<file path="src/rtl/lstm_seq_feeder.sv">
// ---------------------------------------------------------------------------
// lstm_seq_feeder
//
// Host-side initiator for the 4-step serial LSTM core. Collects four signed
// samples from a valid/ready stream into x1..x4, presents c0/h0 and pulses
// core_start for one cycle. It then waits for a rising edge on core_done and
// returns the core's C/H result on a valid/ready output port. The final state
// can optionally seed the next window's c0/h0.
//
// Optional feature macro: LSTM_FEED_TIMEOUT_EN
//   When defined, a watchdog counts clocks in WAIT. After TMO_CYCLES clocks
//   without a core_done edge it sets the sticky tmo_err flag and returns a
//   zero result. When undefined, tmo_err is tied low and WAIT only exits on
//   core_done.
//
// Ports:
//   clk, rst             clock (rising edge), async active-high reset
//   in_valid/in_data/in_ready   sample input stream
//   carry_state          1: next c0/h0 come from the accepted result, 0: zeros
//   x1..x4               window samples to the core, in arrival order
//   c0, h0               initial state to the core
//   core_start           one-cycle start pulse to the core
//   core_done            completion flag from the core (may be a level)
//   core_c, core_h       core results
//   out_valid/out_c/out_h/out_ready   result output stream
//   busy                 low only when idle in COLLECT with no sample held
//   tmo_err              sticky watchdog flag
// ---------------------------------------------------------------------------
module lstm_seq_feeder #(
    parameter int WIDTH      = 18,
    parameter int FRAC       = 11,
    parameter int TMO_CYCLES = 1024
) (
    input  logic             clk,
    input  logic             rst,
    input  logic             in_valid,
    input  logic [WIDTH-1:0] in_data,
    output logic             in_ready,
    input  logic             carry_state,
    output logic [WIDTH-1:0] x1,
    output logic [WIDTH-1:0] x2,
    output logic [WIDTH-1:0] x3,
    output logic [WIDTH-1:0] x4,
    output logic [WIDTH-1:0] c0,
    output logic [WIDTH-1:0] h0,
    output logic             core_start,
    input  logic             core_done,
    input  logic [WIDTH-1:0] core_c,
    input  logic [WIDTH-1:0] core_h,
    output logic             out_valid,
    output logic [WIDTH-1:0] out_c,
    output logic [WIDTH-1:0] out_h,
    input  logic             out_ready,
    output logic             busy,
    output logic             tmo_err
);

    // FRAC is informational only; this block keeps the parameters referenced
    // and gives an obvious place to hang elaboration checks.
    if (TMO_CYCLES < 1 || FRAC >= WIDTH) begin : g_param_chk
    end

    typedef enum logic [1:0] {
        ST_COLLECT,
        ST_START,
        ST_WAIT,
        ST_RESULT
    } state_t;

    state_t           state_reg;
    state_t           state_next;
    logic [1:0]       cnt_reg;
    logic [WIDTH-1:0] x_reg [4];
    logic [WIDTH-1:0] c0_reg;
    logic [WIDTH-1:0] h0_reg;
    logic [WIDTH-1:0] out_c_reg;
    logic [WIDTH-1:0] out_h_reg;
    logic             out_valid_reg;
    logic             done_q;

    // Strobes decoded by the next-state logic.
    logic accept;       // sample handshake in COLLECT
    logic enter_start;  // COLLECT -> START this cycle
    logic capture;      // core_done rising edge seen in WAIT
    logic tmo_fire;     // watchdog expiry in WAIT
    logic release_res;  // result accepted in RESULT

`ifdef LSTM_FEED_TIMEOUT_EN
    localparam int             TW       = $clog2(TMO_CYCLES + 1);
    localparam logic [TW-1:0]  TMO_LAST = TW'(TMO_CYCLES - 1);
    logic [TW-1:0] tmo_cnt_reg;
    logic          tmo_err_reg;
`endif

    // -----------------------------------------------------------------------
    // State register
    // -----------------------------------------------------------------------
    always_ff @(posedge clk or posedge rst) begin
        if (rst) begin
            state_reg <= ST_COLLECT;
        end else begin
            state_reg <= state_next;
        end
    end

    // -----------------------------------------------------------------------
    // Next-state and strobe decode
    // -----------------------------------------------------------------------
    always_comb begin
        state_next  = state_reg;
        accept      = 1'b0;
        enter_start = 1'b0;
        capture     = 1'b0;
        tmo_fire    = 1'b0;
        release_res = 1'b0;
        case (state_reg)
            ST_COLLECT: begin
                if (in_valid) begin
                    accept = 1'b1;
                    if (cnt_reg == 2'd3) begin
                        enter_start = 1'b1;
                        state_next  = ST_START;
                    end
                end
            end
            ST_START: begin
                state_next = ST_WAIT;
            end
            ST_WAIT: begin
                // Edge-detect so a done level left over from the previous
                // run cannot complete this one.
                if (core_done && !done_q) begin
                    capture    = 1'b1;
                    state_next = ST_RESULT;
                end
`ifdef LSTM_FEED_TIMEOUT_EN
                else if (tmo_cnt_reg == TMO_LAST) begin
                    tmo_fire   = 1'b1;
                    state_next = ST_RESULT;
                end
`endif
            end
            ST_RESULT: begin
                if (out_ready) begin
                    release_res = 1'b1;
                    state_next  = ST_COLLECT;
                end
            end
            default: begin
                state_next = ST_COLLECT;
            end
        endcase
    end

    // -----------------------------------------------------------------------
    // Datapath registers
    // -----------------------------------------------------------------------
    always_ff @(posedge clk or posedge rst) begin
        if (rst) begin
            cnt_reg       <= 2'd0;
            for (int i = 0; i < 4; i++) begin
                x_reg[i] <= '0;
            end
            c0_reg        <= '0;
            h0_reg        <= '0;
            out_c_reg     <= '0;
            out_h_reg     <= '0;
            out_valid_reg <= 1'b0;
            done_q        <= 1'b0;
        end else begin
            // Cleared on entry to START so the first WAIT cycle compares
            // against the done level sampled during START.
            done_q <= enter_start ? 1'b0 : core_done;

            // x registers only change in COLLECT, so they stay stable from
            // START until the result is captured. cnt wraps 3 -> 0.
            if (accept) begin
                x_reg[cnt_reg] <= in_data;
                cnt_reg        <= cnt_reg + 2'd1;
            end

            if (capture) begin
                out_c_reg     <= core_c;
                out_h_reg     <= core_h;
                out_valid_reg <= 1'b1;
            end else if (tmo_fire) begin
                // A zero result also makes the carried state zero.
                out_c_reg     <= '0;
                out_h_reg     <= '0;
                out_valid_reg <= 1'b1;
            end

            if (release_res) begin
                out_valid_reg <= 1'b0;
                c0_reg        <= carry_state ? out_c_reg : '0;
                h0_reg        <= carry_state ? out_h_reg : '0;
            end
        end
    end

`ifdef LSTM_FEED_TIMEOUT_EN
    // -----------------------------------------------------------------------
    // Watchdog: counts WAIT cycles, sticky error until reset.
    // -----------------------------------------------------------------------
    always_ff @(posedge clk or posedge rst) begin
        if (rst) begin
            tmo_cnt_reg <= '0;
            tmo_err_reg <= 1'b0;
        end else begin
            tmo_cnt_reg <= (state_reg == ST_WAIT) ? tmo_cnt_reg + 1'b1 : '0;
            if (tmo_fire) begin
                tmo_err_reg <= 1'b1;
            end
        end
    end

    assign tmo_err = tmo_err_reg;
`else
    assign tmo_err = 1'b0;
`endif

    // -----------------------------------------------------------------------
    // Outputs
    // -----------------------------------------------------------------------
    assign in_ready   = (state_reg == ST_COLLECT);
    assign core_start = (state_reg == ST_START);
    assign busy       = !((state_reg == ST_COLLECT) && (cnt_reg == 2'd0));
    assign x1         = x_reg[0];
    assign x2         = x_reg[1];
    assign x3         = x_reg[2];
    assign x4         = x_reg[3];
    assign c0         = c0_reg;
    assign h0         = h0_reg;
    assign out_valid  = out_valid_reg;
    assign out_c      = out_c_reg;
    assign out_h      = out_h_reg;

endmodule

</file>
<file path="config.mk">
export PLATFORM = asap7
export DESIGN_NAME = lstm_seq_feeder
export DESIGN_NICKNAME = d
export VERILOG_FILES = /design/src/rtl/lstm_seq_feeder.sv
export SDC_FILE = /design/constraint.sdc
export NUM_CORES = 1
export LEC_CHECK = 0
export BUFFER_PORTS_ARGS = -buffer_cell BUFx4_ASAP7_75t_R
export CORE_MARGIN = 1
export CORE_UTILIZATION = 50
export CORNER = WC
export CTS_BUF_LIST = BUFx4_ASAP7_75t_R BUFx8_ASAP7_75t_R BUFx16f_ASAP7_75t_R
export CTS_CLUSTER_DIAMETER = 30
export DETAILED_ROUTE_END_ITERATION = 6
export GPL_TIMING_DRIVEN = 0
export PLACE_DENSITY = 0.77
export SLEW_MARGIN = 10
export SYNTH_ARGS = -nofsm -noshare
export SYNTH_HDL_FRONTEND = slang
export SYNTH_SLANG_ARGS = --single-unit
</file>
<file path="constraint.sdc">
# times in ps, capacitances in fF
create_clock -name clk -period 2360 [get_ports clk]
set_input_delay 472 -clock clk [delete_from_list [all_inputs] [get_ports clk]]
set_output_delay 472 -clock clk [all_outputs]
set_load 1 [all_outputs]
</file>
# After elaboration in Yosys (flattened, before gate mapping)
# Cells that the tools add are included.
# totals
input_bits,60
reg_bits,150
# op_classes
n_lt_le_gt_ge,2
n_mux,24
n_reduce_logical,9
bitwise_logic,1
eq_ne,8
add_sub_neg,1
# op_table
op,count
2-to-1 mux 18 bit,5
bitwise mux 72 bit,1
demux 18 bit (select 2 bit),1
2-to-1 mux 1 bit,12
2-to-1 mux 2 bit,4
one-hot mux 2 bit (4 select lines),1
"== test 2 bit, second input constant",3
"inequality test 2 bit, second input constant",3
zero test 2 bit,2
AND reduction 4 bit,1
">= comparator 3 bit, second input constant",1
logical AND 1 bit,3
"less-than comparator 3 x 1 -> 1 bit, second input constant",1
inverter 2 -> 3 bit,1
"adder 2 x 1 -> 2 bit, second input constant",1
"== test 2 x 1 -> 1 bit, second input constant",1
zero test 1 bit,2
"inequality test 2 x 1 -> 1 bit, second input constant",1
nonzero test 2 bit,1

# Logic depth before layout (Yosys ltp)
# Gate-level depths: netlist of the first run.
# logic_depth
depth_word,6
ltp_mapped,6

# Worst setup path after synthesis of the first run
# No wires, ideal clock.
# synth_timing
path_kind,reg2out
startpoint,register state_reg[1]
endpoint,output port core_start
path_stages_with_launch,5
setup_slack_ps,1631.5
required_time_ps,1888.0
arrival_ps,256.5
cell_sequence,DFFASRHQNx1 BUFx6f BUFx2 BUFx2 AND2x2
# synth_via
elab_chain_cells,1
# synth_rtl
item,line_no,source
start: declaration,70,state_t state_reg;
start signal: assignment,102,state_reg <= state_next;
== test 2 x 1 -> 1 bit,226,assign core_start = (state_reg == ST_START);
end: declaration,46,"output logic core_start,"
# No other way between the ends.

# Final worst setup path of the first run
# Ends and elaborated chain as after synthesis.

==> results.cfg, run 1 <==
[status]
status = finished clean

[power_and_ir_drop]
swShare = 0.306
p_sw_uw = 103
p_per_area_mw_per_mm2 = 2410
seqPwrFrac = 0.338
p_int_uw = 233
clkPwrFrac = 0.204
combinationalPowerShare = 0.458
vdd_ir_drop_max_mv = 0.822
leakagePower_nw = 1440

[setup_path]
startpoint_type = flip-flop
cp.arrival_ps = 487
crit_family = buffers and inverters
cpPeakStageDelay_ps = 92
path_common_cell = BUFx2
worstSetupPathType = flip-flop to output pin
crit_end = core_start
critical_path.max_fanout = 10
reg2reg_slack_ps = 1965
reg2reg_to = x2[5]$_DFFE_PP0P_
worst-r2r-cell-count = 4
required_ps = 1888
slowest_stage = DFFASRHQNx1
path_buf_inv = 4
path_cells = BUFx6f > BUFx2 > BUFx2 > AND2x2 > BUFx4
crit_cells = 5
worstSetupEndpointType = output pin
critPathLaunch = state_reg[1]$_DFFE_PP0P_
worstReg2RegStart = cnt_reg[0]$_DFFE_PP0P_

[placed_design]
place.gp.congestion = 0.577
postPlaceCellArea_um2 = 134
hpwlAfterDp_mm = 1.87
dpl.cell_count = 1156
io_buffers = 206

[die]
die_width_um = 16.2
start_util = 0.509
core_um2 = 199
fp-row-count = 52
die_area_um2 = 264
ioPinCount = 209
die_h_um = 16.2

[logic_synthesis]
synth_seq_cells = 150
synth.avg_cell_area_um2 = 0.147
yosysUniqueCellTypes = 29
seq_area_frac_synth = 0.560
syn_inst = 692
synth.cell_area_um2 = 102
ys_warn_count = 1

[detailed_routing]
drt_iter0_markers = 150
dr.pass1.iters = 4
wl_m2_um = 788
ant_nets = 0
dr_total_vias = 7836
routed_via_density = 6.61
route.detailed.drc = 0
wl_m3_mm = 1.14
wl_per_cell_um = 2.01
wl_m4_um = 357
routed_wl_mm = 2.38

[sta]
clock_skew_ps = 10.7
hold_slack_ps = 83.6
setup_viol = 0
worstMarginPinSlew_ps = 154
fmax_mhz = 1040
fin_tns_setup_ps = 0
drv_slew = 0
grt_setup_unrepaired = false
period_minus_slack_ps = 959
hold_violations = 0
fin_crit_sh = 0.406
slew_headroom = 0.518

[finish]
fin_cells = 1186
fillers = 1070
nNetsFinal = 1131
regArea_um2 = 56.9
multiInputGateArea_um2 = 32.0
final_util = 0.704
synthToLayoutAreaGrowth_pct = 38.2
drive_gt1_frac = 0.374
antennaDiodeCount = 0
fin_area_um2 = 140

[clock_tree]
cts_max_path_buffers = 2
path_clk_slew_ps = 21
cts_htree_levels = 4
cts.sinks = 150
postCtsSetupRepairBufs = 0
cts_tree = done
numCtsBuffers = 17
cts_resized = 0
cts_root_buf = BUFx4
clock_latency_ps = 157
hold_buffers = 0

[grt]
grt_pass1_wl_mm = 3.75
grt_max_degree = 37
first_global_vias = 7373
grtUsageTotal = 0.111
overflow = 0

[hold_path]
min_path_type = flip-flop to flip-flop

[flow_run]
drv_cap = 0
[area by class of cell]
| class | instances | share of cell area |
|---|---|---|
| well taps | 104 | 0.0216 |
| flip-flops and latches | 150 | 0.405 |
| plain buffers | 59 | 0.0360 |
| clock inverters | 9 | 0.00447 |
| inverters | 170 | 0.0538 |
| multi-input cells | 311 | 0.228 |
| clock buffers | 21 | 0.0423 |
| tie cells | 151 | 0.0471 |
| repair buffers | 211 | 0.161 |
[synth_stat cells (all sizes together)]
cell type	instances	area, µm²
AND2	2	0.233
AND3	2	0.190
AND4	56	5.72
AND5	2	0.583
AO21	39	3.41
AOI21	17	1.98
BUF	59	5.04
DFFASRHQN	150	56.9
INV	170	7.51
NAND2	20	1.81
NAND3	1	0.160
NOR2	3	0.321
OA21	92	9.39
OAI21	1	0.117
OR2	1	0.0875
OR4	54	5.51
OR5	20	2.33
TIEHI	1	0.0437
TIELO	1	0.0437
XNOR2	1	0.160
[worst register-to-register path, stage by stage, from the launching register on]
cell,delay [ps]
DFFASRHQNx1,112
INVx1,54
AND5x2,89
BUFx2,61
OA21x2,44
[power groups by stage]
| stage | Combinational, mW | Sequential, mW | Clock [mW] |
|---|---|---|---|
| final | 0.155 | 0.114 | 0.0689 |
| after global routing | 0.163 | 0.116 | 0.0716 |
| after CTS | 0.156 | 0.114 | 0.0693 |
| after detailed placement | 0.155 | 0.115 | 0 |
| after global placement | 0.153 | 0.116 | 0 |
| after floorplan | 0.0891 | 0.115 | 0 |
[metal layers]
metal  global-route usage  up-vias  share of wire
M7                      0        -              0
M6                      0        0              0
M4                 0.0534      117           0.15
M2                  0.241     4224           0.33
M1                      -     2899              -
M5                 0.0351        0          0.040
M3                  0.220      596           0.48
[layout by cell type, fill, tap and decap left out]
cell type	n
NAND2x2	1
BUFx12f	2
INVx1	166
NOR2x1	2
AND3x2	1
AND3x1	1
OA21x2	92
BUFx8	4
NAND3x1	1
BUFx3	15
OR2x2	1
AND2x4	1
OAI21x1	1
INVx2	5
BUFx6f	2
XNOR2x2	1
INVx4	3
INVx3	5
TIELOx1	1
BUFx16f	21
AND5x2	2
AND2x2	1
BUFx2	40
AOI21x1	17
NAND2x1	19
TIEHIx1	150
BUFx4	207
DFFASRHQNx1	150
AND4x1	56
OR5x1	20
OR4x1	54
AO21x1	39
NOR2x2	1
[how the worst min path moves through the flow]
| stage | start | endpoint | slack (ps) | cells after the start |
|---|---|---|---|---|
| after floorplan | x3[0]$_DFFE_PP0P_ | x3[0]$_DFFE_PP0P_ | 81 | 1 |
| after global placement | x3[17]$_DFFE_PP0P_ | x3[17]$_DFFE_PP0P_ | 83 | 1 |
| after detailed placement | x3[7]$_DFFE_PP0P_ | x3[7]$_DFFE_PP0P_ | 85 | 1 |
| after CTS | x3[7]$_DFFE_PP0P_ | x3[7]$_DFFE_PP0P_ | 85 | 1 |
| after global routing | x3[7]$_DFFE_PP0P_ | x3[7]$_DFFE_PP0P_ | 86 | 1 |
| final | x3[15]$_DFFE_PP0P_ | x3[15]$_DFFE_PP0P_ | 84 | 1 |
[metrics by stage]
step | power [mW] | setup WS, ps
after floorplan | 0.204 | 1171
after global placement | 0.269 | 943
after detailed placement | 0.271 | 1565
after CTS | 0.339 | 1398
after global routing | 0.350 | 1383
final | 0.338 | 1401
[cell families (layout without fill, tap and decap cells)]
group / after synthesis / count (layout) / share of synthesized area
AND/OR/NAND/NOR: 161 / 161 / 0.167
buffers and inverters: 229 / 470 / 0.124
other: 2 / 151 / 0.000862
AO/OA/AOI/OAI: 149 / 149 / 0.147
flip-flops: 150 / 150 / 0.560
XOR/XNOR: 1 / 1 / 0.00158
No activity file was read; power rests on OpenSTA's default activity.
==> inputs of run 2 (changes only) <==
CORE_UTILIZATION = 49   (was 50)
PLACE_DENSITY = 0.78   (was 0.77)
clock period = 810 ps   (was 2360 ps; I/O delays follow)
==> run 2 against run 1 <==
Against the previous run: clock power increased to 2.9 times the previous value; sequential power grew to 2.9 times the previous value; sequential share of layout area rose by 0.14 points; clock skew increased by 2.8 ps; via count shrank 1.1%; global-route usage down 0.32 points; flip-flop and latch count did not move; final cell count stayed put; register-to-register slack worse by 1600 ps; critical path depth unchanged; first-iteration DRC count down 2.0%; worst hold slack got worse by 53 ps; largest power group unchanged.
==> results.cfg, run 2 (synthesized netlist as in run 1, its figures left out) <==
[status]
status = finished clean

[setup_path]
reg2reg_to = x2[4]$_DFFE_PP0P_
worst-r2r-cell-count = 4
critPathLaunch = state_reg[1]$_DFFE_PP0P_
reg2reg_slack_ps = 413
cpPeakStageDelay_ps = 92
required_ps = 648
worstSetupPathType = flip-flop to output pin
critical_path.max_fanout = 10
worstSetupEndpointType = output pin
startpoint_type = flip-flop
crit_family = buffers and inverters
path_cells = BUFx6f > BUFx2 > BUFx2 > AND2x2 > BUFx4
worstReg2RegStart = cnt_reg[0]$_DFFE_PP0P_
path_common_cell = BUFx2
slowest_stage = DFFASRHQNx1
path_buf_inv = 4
cp.arrival_ps = 492

[finish]
layout_common_cells = BUFx4 (210), INVx1 (166), DFFASRHQNx1 (150), TIEHIx1 (150), OA21x2 (92)
final_common_cell = BUFx4
multiInputGateArea_um2 = 32.0
drive_gt1_frac = 0.373
synthToLayoutAreaGrowth_pct = 37.7
fin_area_um2 = 140
antennaDiodeCount = 0
regArea_um2 = 56.9
nNetsFinal = 1129
fillers = 1056

[clock_tree]
cts_resized = 0
hold_buffers = 0
cts_max_path_buffers = 2
cts_root_buf = BUFx4
clock_latency_ps = 159
numCtsBuffers = 17
cts_htree_levels = 4
cts_tree = done
cts.sinks = 150
path_clk_slew_ps = 21
postCtsSetupRepairBufs = 0

[placed_design]
place_ws_ps = 326
place.gp.congestion = 0.570
io_buffers = 206
hpwlAfterDp_mm = 1.86
postPlaceCellArea_um2 = 133

[detailed_routing]
route.detailed.drc = 0
routed_via_density = 6.54
ant_nets = 0
wl_m4_um = 364
wl_m3_mm = 1.11
dr.pass1.iters = 4
routed_wl_mm = 2.36
drt_iter0_markers = 147
wl_m2_um = 773
dr_total_vias = 7753
wl_per_cell_um = 1.99

[die]
fp-row-count = 53
start_util = 0.494
ioPinCount = 209
core_um2 = 206
die_width_um = 16.4
die_area_um2 = 269
die_h_um = 16.4

[sta]
worstMarginPinSlew_ps = 157
slew_headroom = 0.508
period_minus_slack_ps = 654
clock_skew_ps = 13.5
fin_crit_sh = 0.807
fmax_mhz = 1530
hold_violations = 0
grt_setup_unrepaired = false
fin_ws_ps = 156
drv_slew = 0
fin_tns_setup_ps = 0
setup_viol = 0

[hold_path]
min_path_type = input port to asynchronous set/reset pin

[flow_run]
drv_cap = 0

[power_and_ir_drop]
vdd_ir_drop_max_mv = 2.36
p_per_area_mw_per_mm2 = 6990
leakagePower_nw = 1430

[grt]
grtUsageTotal = 0.108
grt_pass1_wl_mm = 3.67
first_global_vias = 7107
overflow = 0
grt_max_degree = 48
## run 2: changes by cell type in the layout (fill, tap and decap cells not counted), sizes merged
cell / before / now
BUF: 291 / 289
## run 2: cell type report
cell class	instances	share of cell area
buffer	59	0.0361
tie	151	0.0472
clock inverter	9	0.00480
sequential	150	0.407
inverter	170	0.0542
timing repair buffer	209	0.159
multi-input combinational	311	0.229
clock buffer	21	0.0409
tap	106	0.0221
## run 2: worst max path at each step
stage,endpoint,slack [ps],cells after the start
4_1_cts,core_start,159,5
2_1_floorplan,c0[0]$_DFFE_PP0P_,304,1
6_report,core_start,156,5
3_5_place_dp,core_start,326,5
3_3_place_gp,h0[5]$_DFFE_PP0P_,164,2
5_1_grt,core_start,136,5
## run 2: metrics by stage
stage	hold WS, ps	instances	util	power (mW)
6_report	31.0	1186	0.680	0.977
5_1_grt	24.8	1186	0.680	1.01
4_1_cts	30.2	1186	0.680	0.981
3_5_place_dp	85.3	1156	0.649	0.785
3_3_place_gp	84.6	1153	0.643	0.780
2_1_floorplan	81.1	841	-	0.591
## run 2: per-layer routing
metal | vias up | track usage | part of all wire
M7 | - | 0 | 0
M6 | 0 | 0 | 0
M5 | 4 | 0.0309 | 0.045
M4 | 119 | 0.0604 | 0.15
M3 | 617 | 0.208 | 0.47
M2 | 4118 | 0.235 | 0.33
M1 | 2895 | - | -
## run 2: report_power, final
part / total, mW / leakage (nW) / internal [mW] / switching (mW)
Clock: 0.197 / 133 / 0.125 / 0.0716
Combinational: 0.449 / 926 / 0.247 / 0.201
Sequential: 0.332 / 374 / 0.302 / 0.0289
==> inputs of run 3 (changes only) <==
ABC_AREA = 1   (was default)
CORE_UTILIZATION = 50   (was 49)
PLACE_DENSITY = 0.79   (was 0.78)
clock period = 593 ps   (was 810 ps; I/O delays follow)
==> run 3 against run 2 <==
Against the previous run: first-iteration DRC count decreased by 43%; non-clock buffer count decreased by 14; synthesized cell count increased by 9.8%; largest cell class unchanged; core utilization increased by 0.077 points.
==> results.cfg, run 3 <==
[status]
status = finished clean

[finish]
final_common_cell = BUFx4
nNetsFinal = 1199
antennaDiodeCount = 0
fin_cells = 1261
drive_gt1_frac = 0.263
final_util = 0.681
layout_common_cells = BUFx4 (208), OAI21x1 (183), INVx1 (170)
synthToLayoutAreaGrowth_pct = 34.5

[logic_synthesis]
async_flop_share = 1.00
ys_top_cells_by_count = OAI21x1 (183), INVx1 (171), NAND2x1 (152)
seq_area_frac_synth = 0.506
synth-main-ff-cell = DFFASRHQNx1
synth_most_common_cell = OAI21x1
synth_top_area_share = 0.506
syn_inst = 760
synth.cell_area_um2 = 112
ys_warn_count = 1
synth.avg_cell_area_um2 = 0.148
synth.area.top_cells = DFFASRHQNx1 (51%), OAI21x1 (19%), NAND2x1 (12%)
synth_seq_cells = 150
yosys.area.top_type = DFFASRHQNx1
yosysUniqueCellTypes = 20

[sta]
fmax_mhz = 1880
fin_crit_sh = 0.897
setup_viol = 0
hold_slack_ps = 9.83
period_minus_slack_ps = 532
hold_violations = 0
clock_skew_ps = 10.2
worstMarginPinSlew_ps = 153
grt_setup_unrepaired = false
slew_headroom = 0.521
fin_tns_setup_ps = 0
drv_slew = 0

[setup_path]
cp.arrival_ps = 413
worst-r2r-cell-count = 5
cpPeakStageDelay_ps = 103
path_cells = BUFx12f > NAND2x2 > INVx1 > NAND2x1 > BUFx4
worstReg2RegStart = cnt_reg[0]$_DFFE_PP0P_
critical_path.max_fanout = 7
worstSetupPathType = flip-flop to output pin
worstSetupEndpointType = output pin
crit_family = buffers and inverters
path_buf_inv = 3
startpoint_type = flip-flop
reg2reg_slack_ps = 200
required_ps = 474
reg2reg_to = x4[6]$_DFFE_PP0P_
slowest_stage = DFFASRHQNx1

[detailed_routing]
routed_wl_mm = 2.35
wl_per_cell_um = 1.86
ant_nets = 0
dr_total_vias = 7652
drt_iter0_markers = 84
routed_via_density = 6.07
route.detailed.drc = 0
dr.pass1.iters = 4

[hold_path]
min_to = state_reg[0]$_DFFE_PP0P_
hold_start = in_valid
min_path_cells = 3
min_path_type = input port to flip-flop

[die]
die_width_um = 17.0
ioPinCount = 209
core_um2 = 222
die_area_um2 = 289
fp-row-count = 55
start_util = 0.506
die_h_um = 17.0

[flow_run]
drv_cap = 0

[grt]
first_global_vias = 7334
overflow = 0
grt_max_degree = 49
grtUsageTotal = 0.102
grt_pass1_wl_mm = 3.72

[clock_tree]
numCtsBuffers = 17
cts_htree_levels = 4
path_clk_slew_ps = 22
cts.sinks = 150
cts_tree = done
cts_root_buf = BUFx4
cts_max_path_buffers = 2
clock_latency_ps = 157
cts_resized = 0

[placed_design]
dpl.cell_count = 1228
hpwlAfterDp_mm = 1.81
io_buffers = 206
place.gp.congestion = 0.552

[power_and_ir_drop]
p_per_area_mw_per_mm2 = 9100
power_mw = 1.38
leakagePower_nw = 1570
vdd_ir_drop_max_mv = 3.47
==> run 3: cell count changes in the layout (fill, tap and decap cells not counted), sizes merged, moves of 17 or more <==
cell,delta
AND4,-56
OR5,-20
NAND3,+36
OA21,-92
BUF,-17
OAI21,+182
NAND2,+139
AO21,-39
OR4,-54
==> run 3: tightest hold or removal path, cell delays in order <==
cell	delay [ps]
BUFx4	37
AOI21x1	19
OAI21x1	13
==> run 3: routing by layer <==
metal	GRT usage	vias up	wire, µm
M2	0.225	4169	792
M7	0	-	0
M3	0.198	460	1150
M1	-	2900	-
M4	0.0433	123	281
M6	0	0	0
M5	0.0370	0	131
==> run 3: cells by family after synthesis <==
kind of cell / share of synthesized area
DFF: 0.506
xor gates and xnor gates: 0.00143
AOI/OAI and AO/OA: 0.191
other: 0.000778
and+or+nand+nor: 0.189
buffers and inverters: 0.112
==> run 3: report_power, final <==
| part | total, mW | switching, mW | internal (mW) |
|---|---|---|---|
| combinational | 0.687 | 0.375 | 0.311 |
| sequential | 0.413 | 0.0323 | 0.380 |
| clock | 0.276 | 0.109 | 0.166 |
| total | 1.38 | 0.517 | 0.858 |
==> run 3: worst max path at each step <==
| stage | startpoint | to | slack [ps] | cells after the start |
|---|---|---|---|---|
| 6_report | state_reg[1]$_DFFE_PP0P_ | busy | 61 | 5 |
| 3_3_place_gp | rst | out_c[9]$_DFFE_PP0P_ | -20 | 2 |
| 4_1_cts | state_reg[1]$_DFFE_PP0P_ | busy | 56 | 5 |
| 2_1_floorplan | rst | c0[0]$_DFFE_PP0P_ | 130 | 1 |
| 3_5_place_dp | core_done | out_c[4]$_DFFE_PP0P_ | 194 | 6 |
| 5_1_grt | state_reg[1]$_DFFE_PP0P_ | busy | 45 | 5 |
==> run 3: stage by stage <==
stage / worst slack (ps) / area, µm²
final: 61.3 / 151
after global placement: -20.2 / 143
after floorplan: 130 / 119
after global routing: 44.9 / 151
after detailed placement: 194 / 144
after CTS: 56.1 / 151
==> run 3: layout make-up <==
type,instances,area [µm²]
fillers,1205,70.9
flip-flops and latches,150,56.9
multi-input cells,391,42.9
repair buffers,211,22.2
inverters,174,7.77
tie cells,151,6.60
clock buffers,18,5.34
plain buffers,43,4.90
well taps,110,3.21
clock inverters,13,1.44
==> run 3: what timing repair did <==
action,in CTS,in global routing
endpoints found under the hold margin,33,1
hold buffers,1,1
setup buffers,0,0
